## src/rtl/sisc_ctrl_seq.sv

```systemverilog
// Multi-cycle control sequencer for the SISC datapath.
// Steps each instruction through FETCH/DECODE/EXEC/MEM/WB, decodes the
// instruction register into per-cycle datapath enables, stalls on the data
// memory ready handshake, halts on HLT or a memory timeout and counts
// retired instructions.
module sisc_ctrl_seq #(
  parameter int MEM_TIMEOUT = 15,
  parameter int CNT_W       = 16
) (
  input  logic             CLK,
  input  logic             RST,
  input  logic [31:0]      ir,
  input  logic [3:0]       stat,
  input  logic             mem_rdy,
  output logic             ir_load,
  output logic             pc_write,
  output logic             pc_sel,
  output logic             alu_src,
  output logic [2:0]       alu_op,
  output logic             stat_en,
  output logic             rf_we,
  output logic             wb_sel,
  output logic             mem_rd,
  output logic             mem_wr,
  output logic             halted,
  output logic             mem_err,
  output logic             illegal,
  output logic [CNT_W-1:0] instr_cnt,
  output logic [2:0]       state
);

  typedef enum logic [2:0] {
    S_FETCH  = 3'd0,
    S_DECODE = 3'd1,
    S_EXEC   = 3'd2,
    S_MEM    = 3'd3,
    S_WB     = 3'd4,
    S_HALT   = 3'd5
  } state_t;

  // Wide enough to hold MEM_TIMEOUT itself.
  localparam int TW = $clog2(MEM_TIMEOUT + 1);
  localparam logic [TW-1:0] TO_LAST = TW'(MEM_TIMEOUT - 1);

  state_t           r_state;
  logic [CNT_W-1:0] r_cnt;
  logic [TW-1:0]    r_wait;
  logic             r_halted;
  logic             r_mem_err;

  logic [3:0] w_op;
  logic [3:0] w_mm;
  logic [2:0] w_fn;
  logic       w_is_lod;
  logic       w_is_str;
  logic       w_is_bra;
  logic       w_is_alu;
  logic       w_is_hlt;
  logic       w_is_illegal;
  logic       w_br_taken;
  logic       w_timeout;
  logic       w_unused_ir;

  assign w_op = ir[31:28];
  assign w_mm = ir[27:24];
  assign w_fn = ir[2:0];

  // Register/immediate fields are consumed by the datapath, not here.
  assign w_unused_ir = ^ir[23:3];

  assign w_is_lod     = (w_op == 4'h2);
  assign w_is_str     = (w_op == 4'h3);
  assign w_is_bra     = (w_op == 4'h4);
  assign w_is_alu     = (w_op == 4'h8);
  assign w_is_hlt     = (w_op == 4'hF);
  assign w_is_illegal = !(w_op == 4'h0 || w_is_lod || w_is_str ||
                          w_is_bra || w_is_alu || w_is_hlt);

  // Unconditional when mm is zero, otherwise any selected flag set.
  assign w_br_taken = (w_mm == 4'h0) || ((w_mm & stat) != 4'h0);

  // Last permitted wait cycle elapsing without ready.
  assign w_timeout = !mem_rdy && (r_wait == TO_LAST);

  // State sequencing, wait counter, sticky flags and retire counter.
  always_ff @(posedge CLK) begin
    if (RST) begin
      r_state   <= S_FETCH;
      r_cnt     <= '0;
      r_wait    <= '0;
      r_halted  <= 1'b0;
      r_mem_err <= 1'b0;
    end else begin
      case (r_state)
        S_FETCH: r_state <= S_DECODE;
        S_DECODE: begin
          if (w_is_hlt) begin
            r_state  <= S_HALT;
            r_halted <= 1'b1;
          end else begin
            r_state <= S_EXEC;
          end
        end
        S_EXEC: begin
          if (w_is_alu) begin
            r_state <= S_WB;
          end else if (w_is_lod || w_is_str) begin
            r_state <= S_MEM;
            r_wait  <= '0;
          end else begin
            r_state <= S_FETCH;
            r_cnt   <= r_cnt + 1'b1;
          end
        end
        S_MEM: begin
          if (mem_rdy) begin
            if (w_is_lod) begin
              r_state <= S_WB;
            end else begin
              r_state <= S_FETCH;
              r_cnt   <= r_cnt + 1'b1;
            end
          end else if (w_timeout) begin
            r_state   <= S_HALT;
            r_halted  <= 1'b1;
            r_mem_err <= 1'b1;
          end else begin
            r_wait <= r_wait + 1'b1;
          end
        end
        S_WB: begin
          r_state <= S_FETCH;
          r_cnt   <= r_cnt + 1'b1;
        end
        S_HALT:  r_state <= S_HALT;
        default: r_state <= S_FETCH;
      endcase
    end
  end

  // Per-state datapath enables; everything but state/count is held low in reset.
  always_comb begin
    ir_load  = 1'b0;
    pc_write = 1'b0;
    pc_sel   = 1'b0;
    alu_src  = 1'b0;
    alu_op   = 3'b000;
    stat_en  = 1'b0;
    rf_we    = 1'b0;
    wb_sel   = 1'b0;
    mem_rd   = 1'b0;
    mem_wr   = 1'b0;
    illegal  = 1'b0;
    if (!RST) begin
      case (r_state)
        S_FETCH: begin
          ir_load  = 1'b1;
          pc_write = 1'b1;
        end
        S_EXEC: begin
          if (w_is_alu) begin
            alu_src = w_mm[3];
            alu_op  = w_mm[3] ? 3'b001 : w_fn;
            stat_en = 1'b1;
          end else if (w_is_lod || w_is_str) begin
            alu_src = 1'b1;
            alu_op  = 3'b001;
          end else if (w_is_bra) begin
            pc_write = w_br_taken;
            pc_sel   = w_br_taken;
          end else begin
            illegal = w_is_illegal;
          end
        end
        S_MEM: begin
          mem_rd = w_is_lod;
          mem_wr = w_is_str;
        end
        S_WB: begin
          rf_we  = 1'b1;
          wb_sel = w_is_lod;
        end
        default: begin
        end
      endcase
    end
  end

  assign halted    = r_halted && !RST;
  assign mem_err   = r_mem_err && !RST;
  assign instr_cnt = r_cnt;
  assign state     = r_state;

endmodule

```

## config.mk

```make
export PLATFORM = asap7
export DESIGN_NAME = sisc_ctrl_seq
export DESIGN_NICKNAME = d
export VERILOG_FILES = /design/src/rtl/sisc_ctrl_seq.sv
export SDC_FILE = /design/constraint.sdc
export NUM_CORES = 1
export LEC_CHECK = 0
export BUFFER_PORTS_ARGS = -buffer_cell BUFx2_ASAP7_75t_R
export CORE_ASPECT_RATIO = 0.5
export CORE_MARGIN = 1
export CORE_UTILIZATION = 50
export CORNER = BC
export CTS_BUF_LIST = BUFx16f_ASAP7_75t_R
export CTS_CLUSTER_SIZE = 30
export DETAILED_ROUTE_END_ITERATION = 7
export HOLD_SLACK_MARGIN = 10.0
export PLACE_DENSITY = 0.9
export SLEW_MARGIN = 20
export SYNTH_ARGS = -nofsm -noshare
export SYNTH_HDL_FRONTEND = slang
export SYNTH_SLANG_ARGS = --single-unit
```

## constraint.sdc

```tcl
# times in ps, capacitances in fF
create_clock -name CLK -period 270 [get_ports CLK]
set_clock_uncertainty 10 [all_clocks]
set_input_delay 40.5 -clock CLK [delete_from_list [all_inputs] [get_ports CLK]]
set_output_delay 40.5 -clock CLK [all_outputs]
set_load 10 [all_outputs]
```

Word-level counts from Yosys, hierarchy flattened
Cells that the tools add are included.
{ "op_classes": {"bitwise_logic": 2, "mux": 55, "n_reduce_logical": 24, "n_eq_ne": 21, "addsub": 2} }
{ "op_table": {"columns": ["cell", "n"], "rows": [
  ["16-bit 2-to-1 mux", 4],
  ["16-bit case mux with 3 select lines", 1],
  ["1-bit 2-to-1 mux", 32],
  ["3-bit 2-to-1 mux", 9],
  ["2-bit inequality test (second input constant)", 9],
  ["16-bit by 1-bit adder with 16-bit output (second input constant)", 1],
  ["4-bit 2-to-1 mux", 4],
  ["3-bit case mux with 5 select lines", 1],
  ["4-bit == test (second input constant)", 3],
  ["5-bit AND reduction", 2],
  ["4-bit by 2-bit == test with 1-bit output (second input constant)", 2],
  ["4-bit zero test", 2],
  ["4-bit case mux with 2 select lines", 1],
  ["1-bit logical OR", 7],
  ["3-bit by 2-bit == test with 1-bit output (second input constant)", 2],
  ["3-bit == test (second input constant)", 2],
  ["4-bit by 1-bit adder with 4-bit output (second input constant)", 1],
  ["4-bit bitwise AND", 1],
  ["4-bit by 3-bit == test with 1-bit output (second input constant)", 1],
  ["1-bit case mux with 2 select lines", 2],
  ["4-bit AND reduction", 1],
  ["2-bit nonzero test", 2],
  ["4-bit nonzero test", 1],
  ["3-bit by 1-bit == test with 1-bit output (second input constant)", 1],
  ["8 further kinds", 12]
]} }
{ "word_totals": {"wordCells": 109, "regBits": 25, "input_bits": 39} }

Depth between registers and ports, before layout
Gate-level depths: netlist of the first run.
{ "logic_depth": {"depth_word": 12, "depth_mapped": 7} }

Worst setup path after synthesis of the first run
Ideal clock, no wire load.
{ "synth_timing": {"kind": "register -> output", "start": "register r_state[2], in the netlist state[2]", "end": "output port alu_op[0]", "required_time_ps": 219.5, "t_arrival_ps": 201.7, "setup_slack_ps": 17.8, "path_stages_with_launch": 7, "cell_sequence": "DFFHQNx1 NAND2x2 OR5x1 BUFx6f OA21x2 NOR2x1 AO21x1"} }
{ "synth_between": {"elab_chain_len": 3} }
{ "synth_lines": {"columns": ["item", "line_no", "rtl"], "rows": [
  ["start: declaration", "45", "state_t r_state;"],
  ["start signal: assignment", "88", "r_state <= S_FETCH;"],
  ["start signal: assignment", "95", "S_FETCH: r_state <= S_DECODE;"],
  ["start signal: assignment", "98", "r_state <= S_HALT;"],
  ["3-bit by 2-bit == test with 1-bit output", "155", "case (r_state)"],
  ["3-bit 2-to-1 mux", "155", null],
  ["3-bit 2-to-1 mux", "154", "if (!RST) begin"],
  ["end: declaration", "19", "output logic [2:0] alu_op,"]
]} }
No other way between the ends.

Worst setup path after layout of the first run
Ends and elaborated chain as after synthesis.

==> results summary, run 1 <==
The flow ran to the end, and the final reports show no timing, DRC or antenna violations. The shortest period the worst path allows came out at 265.2 ps. The core box area is 48.81 µm². The average via count per standard cell is 7.193. The final setup slack of the worst path is 4.764 ps. The number of max-cap violations came out at 0.

STA classifies the critical path startpoint as a flip-flop. Of the post-synthesis cell area, the dominant cell type holds 0.2864. The overall fraction of global-route tracks in use is 0.07637. The M2 wire length came out at 190 µm. The wire length of the first global-routing pass came out at 883 µm. The largest fanout on the critical path came out at 5. The number of nets still failing antenna checks after routing came out at 0.

A synthesized cell averages 0.1168 µm². The transition time at the pin with the least slew margin came out at 66.49 ps. The total setup violations reported at the end of the flow came out at 0. The final-report hold violation count came out at 0. The mapped netlist covers 25.46 µm². The first-iteration detailed-routing DRC count is 81. The post-CTS setup buffer count is 0. For this design, the CTS-stage hold fixing added 0 buffers. Of the total power, the share spent switching nets is 0.2718.

Sorting the synthesized cells by area gives the leading types as DFFHQNx1_ASAP7_75t_R (29%), NOR2x1_ASAP7_75t_R (6.9%), INVx1_ASAP7_75t_R (6.0%), OR3x1_ASAP7_75t_R (5.8%), OR4x1_ASAP7_75t_R (4.8%). The maximum ir drop on the vdd rail is 6.259 mV. The internal portion of the total power is 0.3064 mW. The total clock buffers created by CTS came out at 3. For this design, the slowest cell found on the critical path is DFFHQNx1_ASAP7_75t_R. For this design the ratio of total power to cell area is 13,730 mW/mm². The flip-flop and latch count after synthesis came out at 25. The x dimension of the die came out at 12.09 µm. The sequential cell area came out at 7.290 µm². The maximum single-stage delay on the critical path is 53 ps. The clock network power share came out at 0.458. The total leakage power came out at 19.45 nW. The tightest min-delay check is of the reg -> reg type. The combinational share of power came out at 0.186. The starting density of the core is 0.5215. The proportion of synthesized chip area in sequential cells is 0.2864. Walking the worst path, the cells encountered are NAND2x2 > OR5x1 > OA21x2 > NOR2x1 > AO21x1 > BUFx2.

Adding up every negative setup slack in the final design gives 0 ps. The number of gates resized after CTS was 0. The distinct cell type count of the synthesized netlist is 29. The H-tree depth is 1. The placed instance area came out at 29.36 µm². Setup repair after global routing left no endpoint under its margin. After filler insertion, the fill cell instance count of the layout stands at 252.

The number of pins exceeding their max-slew limit in the final report came to 0. The antenna diode instance count is 0. The final routed wirelength across all metal layers is 534 µm. The leftover overflow at the end of global routing is 0. The number of instances in the synthesized netlist came out at 218. The number of iterations in the first detailed-routing pass is 3. The overall die area came out at 85.17 µm². For this run, the number of Yosys warnings is 1. The floorplan has 18 rows. The relative area change from synthesis to final layout is 20.39%. The share of power burned in registers came out at 0.356.

The total power is 0.4209 mW. STA puts the critical path data arrival time at 215 ps. Timing would allow up to 3770 MHz.

For this run, design rule violations remaining after detail routing come to 0. The tree is rooted in a BUFx16f_ASAP7_75t_R. In the final layout, the multi-input gates occupy 15.19 µm². For this run, the post-layout net count is 305.

Of the cells placed in the final design, the portion with a size suffix greater than 1 is 0.3547. The buffer levels on the longest clock path came out at 2. Along the worst hold path, the cell count comes to 1. The total number of vias came out at 2,165.

The routed length on M4 is 40 µm. The worst setup path is of the reg -> out kind. In the detailed route, the total length drawn on M3 is 266 µm. For the worst-skew pair, the clock arrives at the later sink with an insertion delay of 29 ps. The CTS tree is built. The I/O pin count is 73. The number of sinks handled by clock tree synthesis came out at 25.

The die span in y came out at 7.045 µm. The ratio of final minimum period to clock period came out at 0.9824. The synthesized design spends more area on one cell type than any other, namely DFFHQNx1_ASAP7_75t_R. The number of nets in the synthesized netlist is 257. The reported net switching power came out at 0.1144 mW. Entering global routing, the biggest net connects 20 pins. Routability-driven placement finished with a final weighted congestion of 0.5234. After clock tree synthesis, the clock-pin slew on the worst setup and hold paths is 9 ps. The placed wire-length estimate is 396.4 µm. At the worst endpoint, the required time is 220 ps.

Dividing the detail-routed wire length by the instance count gives 1.774 µm. The element type at the critical path end is an output port. With fillers left out, the area of the finished cells amounts to 30.65 µm². Before CTS, the worst setup slack after placement is 30.27 ps. The number of global-route vias before repair came to 2,099. Buffers placed on the I/O ports in this run total 51. The depth of the worst register-to-register path is 6. Measured against its own limit, the worst slew margin works out to 0.7922.
-- cell type report --
type / count / share of cell area
repair buffers: 57 / 0.1384
multi-input cells: 143 / 0.4957
clock buffers: 4 / 0.04186
flip-flops and latches: 25 / 0.2379
inverters: 36 / 0.05186
well taps: 36 / 0.03425
-- cell families after synthesis --
| logic type | count (synthesis) | share of synthesized area |
|---|---|---|
| flops | 25 | 0.2864 |
| buf+inv | 50 | 0.1168 |
| xor+xnor | 1 | 0.006300 |
| compound gates | 43 | 0.2125 |
| simple gates | 99 | 0.3780 |
-- cell usage in the layout, fill, tap and decap left out, drive strengths merged, types with 3 or more instances in the layout --
cell type  instances
OR2                6
OAI21              3
NOR2              20
AO21              15
AND3              12
OA211              3
OR3               17
OR4               12
OA21               8
AO31               5
AOI21              4
NAND2              6
OR5                5
DFFHQN            25
AND5              10
INV               36
AND4               5
BUF               61
AND2               3
-- power groups by stage --
stage                     Sequential, mW  Clock [mW]  Combinational, mW
final                              0.150       0.193             0.0783
after floorplan                    0.153           0             0.0629
after global routing               0.150       0.196             0.0806
after detailed placement           0.153           0             0.0778
after CTS                          0.150       0.193             0.0778
after global placement             0.153           0             0.0769
-- state kept, by name, indices dropped and copies added (netlist names) --
signal	count
instr_cnt	16
r_halted	1
r_mem_err	1
r_wait	4
state	3
-- per-layer routing --
| layer | global-route usage | part of all wire |
|---|---|---|
| M2 | 0.1605 | 0.36 |
| M3 | 0.1581 | 0.50 |
| M4 | 0.02166 | 0.075 |
| M5 | 0.03239 | 0.069 |
| M6 | 0 | 0 |
| M7 | 0 | 0 |
-- Yosys cell counts --
cell	number
AOI21x1_ASAP7_75t_R	4
BUFx6f_ASAP7_75t_R	5
AND3x1_ASAP7_75t_R	12
NAND3x1_ASAP7_75t_R	2
AO21x1_ASAP7_75t_R	12
AND5x1_ASAP7_75t_R	10
NOR3x1_ASAP7_75t_R	1
XOR2x2_ASAP7_75t_R	1
OA31x2_ASAP7_75t_R	2
AOI22x1_ASAP7_75t_R	2
AOI211x1_ASAP7_75t_R	1
INVx1_ASAP7_75t_R	35
OR3x1_ASAP7_75t_R	17
OR4x1_ASAP7_75t_R	12
OA211x2_ASAP7_75t_R	3
OR5x1_ASAP7_75t_R	5
OA21x2_ASAP7_75t_R	8
INVx2_ASAP7_75t_R	1
AO31x2_ASAP7_75t_R	5
BUFx2_ASAP7_75t_R	9
AND4x1_ASAP7_75t_R	5
NAND2x1_ASAP7_75t_R	5
DFFHQNx1_ASAP7_75t_R	25
AO21x2_ASAP7_75t_R	3
AND2x2_ASAP7_75t_R	3
OR2x2_ASAP7_75t_R	6
NOR2x1_ASAP7_75t_R	20
OAI21x1_ASAP7_75t_R	3
NAND2x2_ASAP7_75t_R	1
-- worst paths after layout --
kind / end / start / slack (ps)
min: r_halted$_SDFFE_PP0P_ / r_halted$_SDFFE_PP0P_ / 29
max: alu_op[0] / state[2]$_SDFFE_PP0P_ / 5
max reg2reg: instr_cnt[12]$_SDFFE_PP0P_ / state[2]$_SDFFE_PP0P_ / 38
min reg2reg: r_halted$_SDFFE_PP0P_ / r_halted$_SDFFE_PP0P_ / 29
-- per-stage QoR --
| stage | std cells | hold slack (ps) | utilization |
|---|---|---|---|
| floorplan | 218 | 26.74 | - |
| global placement | 297 | 27.45 | 0.6016 |
| detailed placement | 297 | 28.81 | 0.6016 |
| CTS | 301 | 29.06 | 0.6278 |
| global route | 301 | 30.65 | 0.6278 |
| finish | 301 | 28.87 | 0.6278 |
-- critical path, delay by kind of cell (launching register included) --
family | cells | cell delay [ps]
buffers and inverters | 1 | 25
AND/OR/NAND/NOR | 3 | 67
flip-flops | 1 | 53
AO/OA/AOI/OAI | 2 | 37
Note: power is estimated with default switching activity, not from simulation.
==> inputs of run 2 (changes only) <==
--- a/config.mk
+++ b/config.mk
@@ -5,6 +5,7 @@
 export SDC_FILE = /design/constraint.sdc
 export NUM_CORES = 1
 export LEC_CHECK = 0
+export ABC_AREA = 1
 export BUFFER_PORTS_ARGS = -buffer_cell BUFx2_ASAP7_75t_R
 export CORE_ASPECT_RATIO = 0.5
 export CORE_MARGIN = 1
@@ -14,7 +15,7 @@
 export CTS_CLUSTER_SIZE = 30
 export DETAILED_ROUTE_END_ITERATION = 7
 export HOLD_SLACK_MARGIN = 10.0
-export PLACE_DENSITY = 0.9
+export PLACE_DENSITY = 0.87
 export SLEW_MARGIN = 20
 export SYNTH_ARGS = -nofsm -noshare
 export SYNTH_HDL_FRONTEND = slang
==> results summary, run 2 <==
The xor-xnor portion of the synthesized cell area is 0.05296 (+0.04666). The wire length of the first global-routing pass is 940 µm (+6.5%). The proportion of synthesized chip area in sequential cells is 0.2407 (-0.04564). The largest fanout on the critical path was 5 (unchanged). The net total in the final layout was 346 (+13%). The total setup violations reported at the end of the flow came out at 0 (unchanged). The x dimension of the die is 13.01 µm (+7.6%). The pin count of the biggest net entering global routing came out at 23 (+15%). The number of iterations in the first detailed-routing pass is 3 (unchanged). The run finished with clean final reports. The final hold slack came out at 37.84 ps (+8.969 ps). The total clock buffers created by CTS came out at 3 (unchanged).

The final-report hold violation count was 0 (unchanged). The share of synthesized cell area in full adder, half adder and majority cells came to 0 (unchanged). In this design, the largest share of critical-path delay is due to buffers and inverters. The number of sinks handled by clock tree synthesis is 25 (unchanged). The number of instances in the synthesized netlist came out at 256 (+17%). The transition time at the pin with the least slew margin came out at 77.64 ps (+11.15 ps). The placed wire-length estimate is 448.5 µm (+13%). For this design, the slowest cell found on the critical path is DFFHQNx2_ASAP7_75t_R. The antenna diode instance count came to 0 (unchanged). The leftover overflow at the end of global routing came out at 0 (unchanged).

The shortest period the worst path allows came out at 261.4 ps (-3.877 ps). The maximum clock rate is 3826 MHz (+1.5%). The library cells used most frequently in the layout, excluding fill and tap cells, are BUFx2_ASAP7_75t_R (51), NAND2x1_ASAP7_75t_R (42), NOR2x1_ASAP7_75t_R (32). STA classifies the critical path startpoint as a flip-flop. The area growth from synthesis to layout is 17.62%. Walking the worst path, the cells encountered are BUFx6f > INVx6 > NOR2x2 > NAND2x2 > INVx1 > AND5x1 > BUFx2. The net count after synthesis was 295 (+15%). The total power density per cell area is 11,340 mW/mm² (-17%).

The required time reported for the critical path endpoint was 220 ps (about the same). The number of nets still failing antenna checks after routing came out at 0 (unchanged). The buffer levels on the longest clock path is 2 (unchanged). The library cell used most frequently in the layout, excluding fill and tap cells, is BUFx2_ASAP7_75t_R. The H-tree depth came out at 1 (unchanged). The total number of vias came out at 2,220 (+2.5%). The overall fraction of global-route tracks in use came out at 0.07228 (-0.004083). The total non-filler cell area in the finished layout is 35.62 µm² (+16%). The total power came to 0.4040 mW (-4.0%).

The clock edge transition at the registers on the reported setup and hold paths is 10 ps (about the same). The class of the worst hold path is in -> reg. By count the netlist is led by NAND2x1_ASAP7_75t_R (42), NOR2x1_ASAP7_75t_R (32), INVx1_ASAP7_75t_R (31). The maximum ir drop on the vdd rail was 5.812 mV (-7.1%). The share of the synthesized area in compound gates (AO/OA/AOI/OAI) came out at 0.1988 (-0.01364). The number of remaining DRC errors came out at 0 (unchanged). The layout cell share with drive strength beyond 1 came out at 0.3431 (-0.01158). The simple-gate share of the synthesized area came out at 0.4131 (+0.03509). The synthesized area per cell is 0.1183 µm² (+1.3%).

The number of buffer and inverter instances along the worst setup path came out at 4 (+3). The share of the core filled with cells in the final layout is 0.6017 (-0.02611). The average via count per standard cell is 6.416 (-11%). Yosys attributes the largest share of cell area to DFFHQNx1_ASAP7_75t_R (24%), NAND2x1_ASAP7_75t_R (12%), AOI21x1_ASAP7_75t_R (11%), NOR2x1_ASAP7_75t_R (9.2%), XOR2x2_ASAP7_75t_R (5.3%). The number of max-cap violations is 0 (unchanged). The distinct cell type count of the synthesized netlist was 31 (+6.9%). The final routed wirelength across all metal layers is 553 µm (+3.6%). The number of warnings printed during yosys synthesis is 1 (unchanged). The number of hold buffers added after cts came out at 0 (unchanged). The starting density of the core is 0.5116 (-0.009930). The worst max-slew margin expressed relative to the limit came out at 0.7574 (-0.03484).

The placed instance area came out at 34.34 µm² (+17%). The number of global-route vias before repair came out at 2,204 (+5.0%). The core box area is 59.19 µm² (+21%).

The first-iteration detailed-routing DRC count came out at 15 (-81%). The ratio of final minimum period to clock period is 0.9680 (-0.01436). The flip-flop count of the largest register, all copies and words added is 16 (unchanged). The clock insertion delay at the later pin of the skew report came out at 29 ps (about the same). The cell row count came out at 20 (+2).

The worst setup path is captured at an output port. The die span in y came out at 7.503 µm (+6.5%). The area share of the leading cell type in the synthesized netlist was 0.2407 (-0.04564). The I/O pin count came out at 73 (unchanged). The maximum single-stage delay on the critical path came out at 50 ps (-3 ps). The biggest area consumer among synthesized cells is DFFHQNx1_ASAP7_75t_R. Setup repair after global routing left no endpoint under its margin. The post-route setup TNS is 0 ps (unchanged). The total leakage power came to 22.66 nW (+17%).

The flip-flop and latch count after synthesis is 25 (unchanged). The final estimated routing congestion in global placement came to 0.5347 (+2.2%). The number of pins exceeding their max-slew limit in the final report is 0 (unchanged). The root cell of the clock tree is BUFx16f_ASAP7_75t_R. The arrival time at the worst endpoint is 211 ps (-4 ps). By area, the combinational part of the netlist is dominated by simple AND/OR/NAND/NOR gates. The share of flip-flops with an asynchronous set or reset is 0 (unchanged). The netlist area before placement came out at 30.28 µm² (+19%). The per-cell routed wire length is 1.598 µm (-9.9%). TritonCTS built the clock tree.

The number of port buffers is 51 (unchanged). The critical path is of the reg -> out type. Among all cell types in the netlist, the one instantiated most often is NAND2x1_ASAP7_75t_R. The most used flip-flop cell after synthesis is DFFHQNx1_ASAP7_75t_R. The overall die area came to 97.58 µm² (+15%).
-- run 2: changes by cell type after synthesis, moves of 5 or more --
cell | before | now
NAND3x1_ASAP7_75t_R | 2 | 7
AO31x2_ASAP7_75t_R | 5 | 0
AO21x1_ASAP7_75t_R | 12 | 3
AOI21x1_ASAP7_75t_R | 4 | 28
OR2x2_ASAP7_75t_R | 6 | 1
OAI21x1_ASAP7_75t_R | 3 | 11
OR5x1_ASAP7_75t_R | 5 | 0
NOR2x2_ASAP7_75t_R | 0 | 7
NOR2x1_ASAP7_75t_R | 20 | 32
XOR2x2_ASAP7_75t_R | 1 | 10
OR4x1_ASAP7_75t_R | 12 | 3
AND5x1_ASAP7_75t_R | 10 | 2
NAND2x1_ASAP7_75t_R | 5 | 42
OR3x1_ASAP7_75t_R | 17 | 0
-- run 2: repair_timing --
action | CTS | global route
setup buffers | 0 | 2
endpoints found under the setup margin | 1 | 1
gates resized for setup | 1 | 1
pin swaps | 0 | 0
-- run 2: final cells by class --
| cell class | count | area [µm²] |
|---|---|---|
| clock buffers | 3 | 0.9623 |
| clock inverters | 1 | 0.05832 |
| fillers | 287 | 23.58 |
| inverters | 39 | 1.939 |
| multi-input cells | 184 | 20.14 |
| flip-flops and latches | 25 | 7.319 |
| well taps | 40 | 1.166 |
| repair buffers | 54 | 4.039 |
-- run 2: per-layer routing --
layer  routed length, µm  GRT usage  vias to the layer above  part of all wire
M1                     -          -                      914                 -
M2                   200     0.1456                     1175              0.36
M3                   287     0.1542                       99              0.52
M4                    45    0.03121                       32             0.081
M5                    19    0.01981                        0             0.034
M6                     0          0                        0                 0
M7                     0          0                        -                 0
-- run 2: kinds of logic (layout without fill, tap and decap cells) --
family                    count (synthesis)  after routing
DFF                                      25             25
buffers and inverters                    47             97
and+or+nand+nor                         122            122
xor gates and xnor gates                 10             10
AOI/OAI and AO/OA                        52             52
-- run 2: worst paths after layout --
path,depth (start not counted),to,start,slack [ps]
setup reg to reg,9,instr_cnt[13]$_SDFFE_PP0P_,state[2]$_SDFFE_PP0P_,45
setup / recovery,7,mem_wr,state[2]$_SDFFE_PP0P_,9
hold / removal,4,state[0]$_SDFFE_PP0P_,mem_rdy,38
hold reg to reg,2,r_mem_err$_SDFFE_PP0P_,r_mem_err$_SDFFE_PP0P_,40
-- run 2: per-stage QoR --
stage / cells / setup WS, ps
floorplan: 256 / 1.054
global placement: 340 / 30.46
detailed placement: 340 / 28.79
CTS: 344 / 2.369
global route: 346 / 3.694
finish: 346 / 8.641
-- run 2: power breakdown --
| group | internal (mW) | switching [mW] | leakage [nW] |
|---|---|---|---|
| Sequential | 0.146 | 0.00549 | 4.20 |
| Combinational | 0.0274 | 0.0681 | 17.5 |
| Clock | 0.103 | 0.0546 | 1.01 |
| Total | 0.276 | 0.128 | 22.7 |
-- run 2: worst min-delay path, cell delays in order --
cell and delay [ps]:
BUFx2_ASAP7_75t_R 13, NOR2x2_ASAP7_75t_R 13, NOR2x1_ASAP7_75t_R 13, AOI21x1_ASAP7_75t_R 7
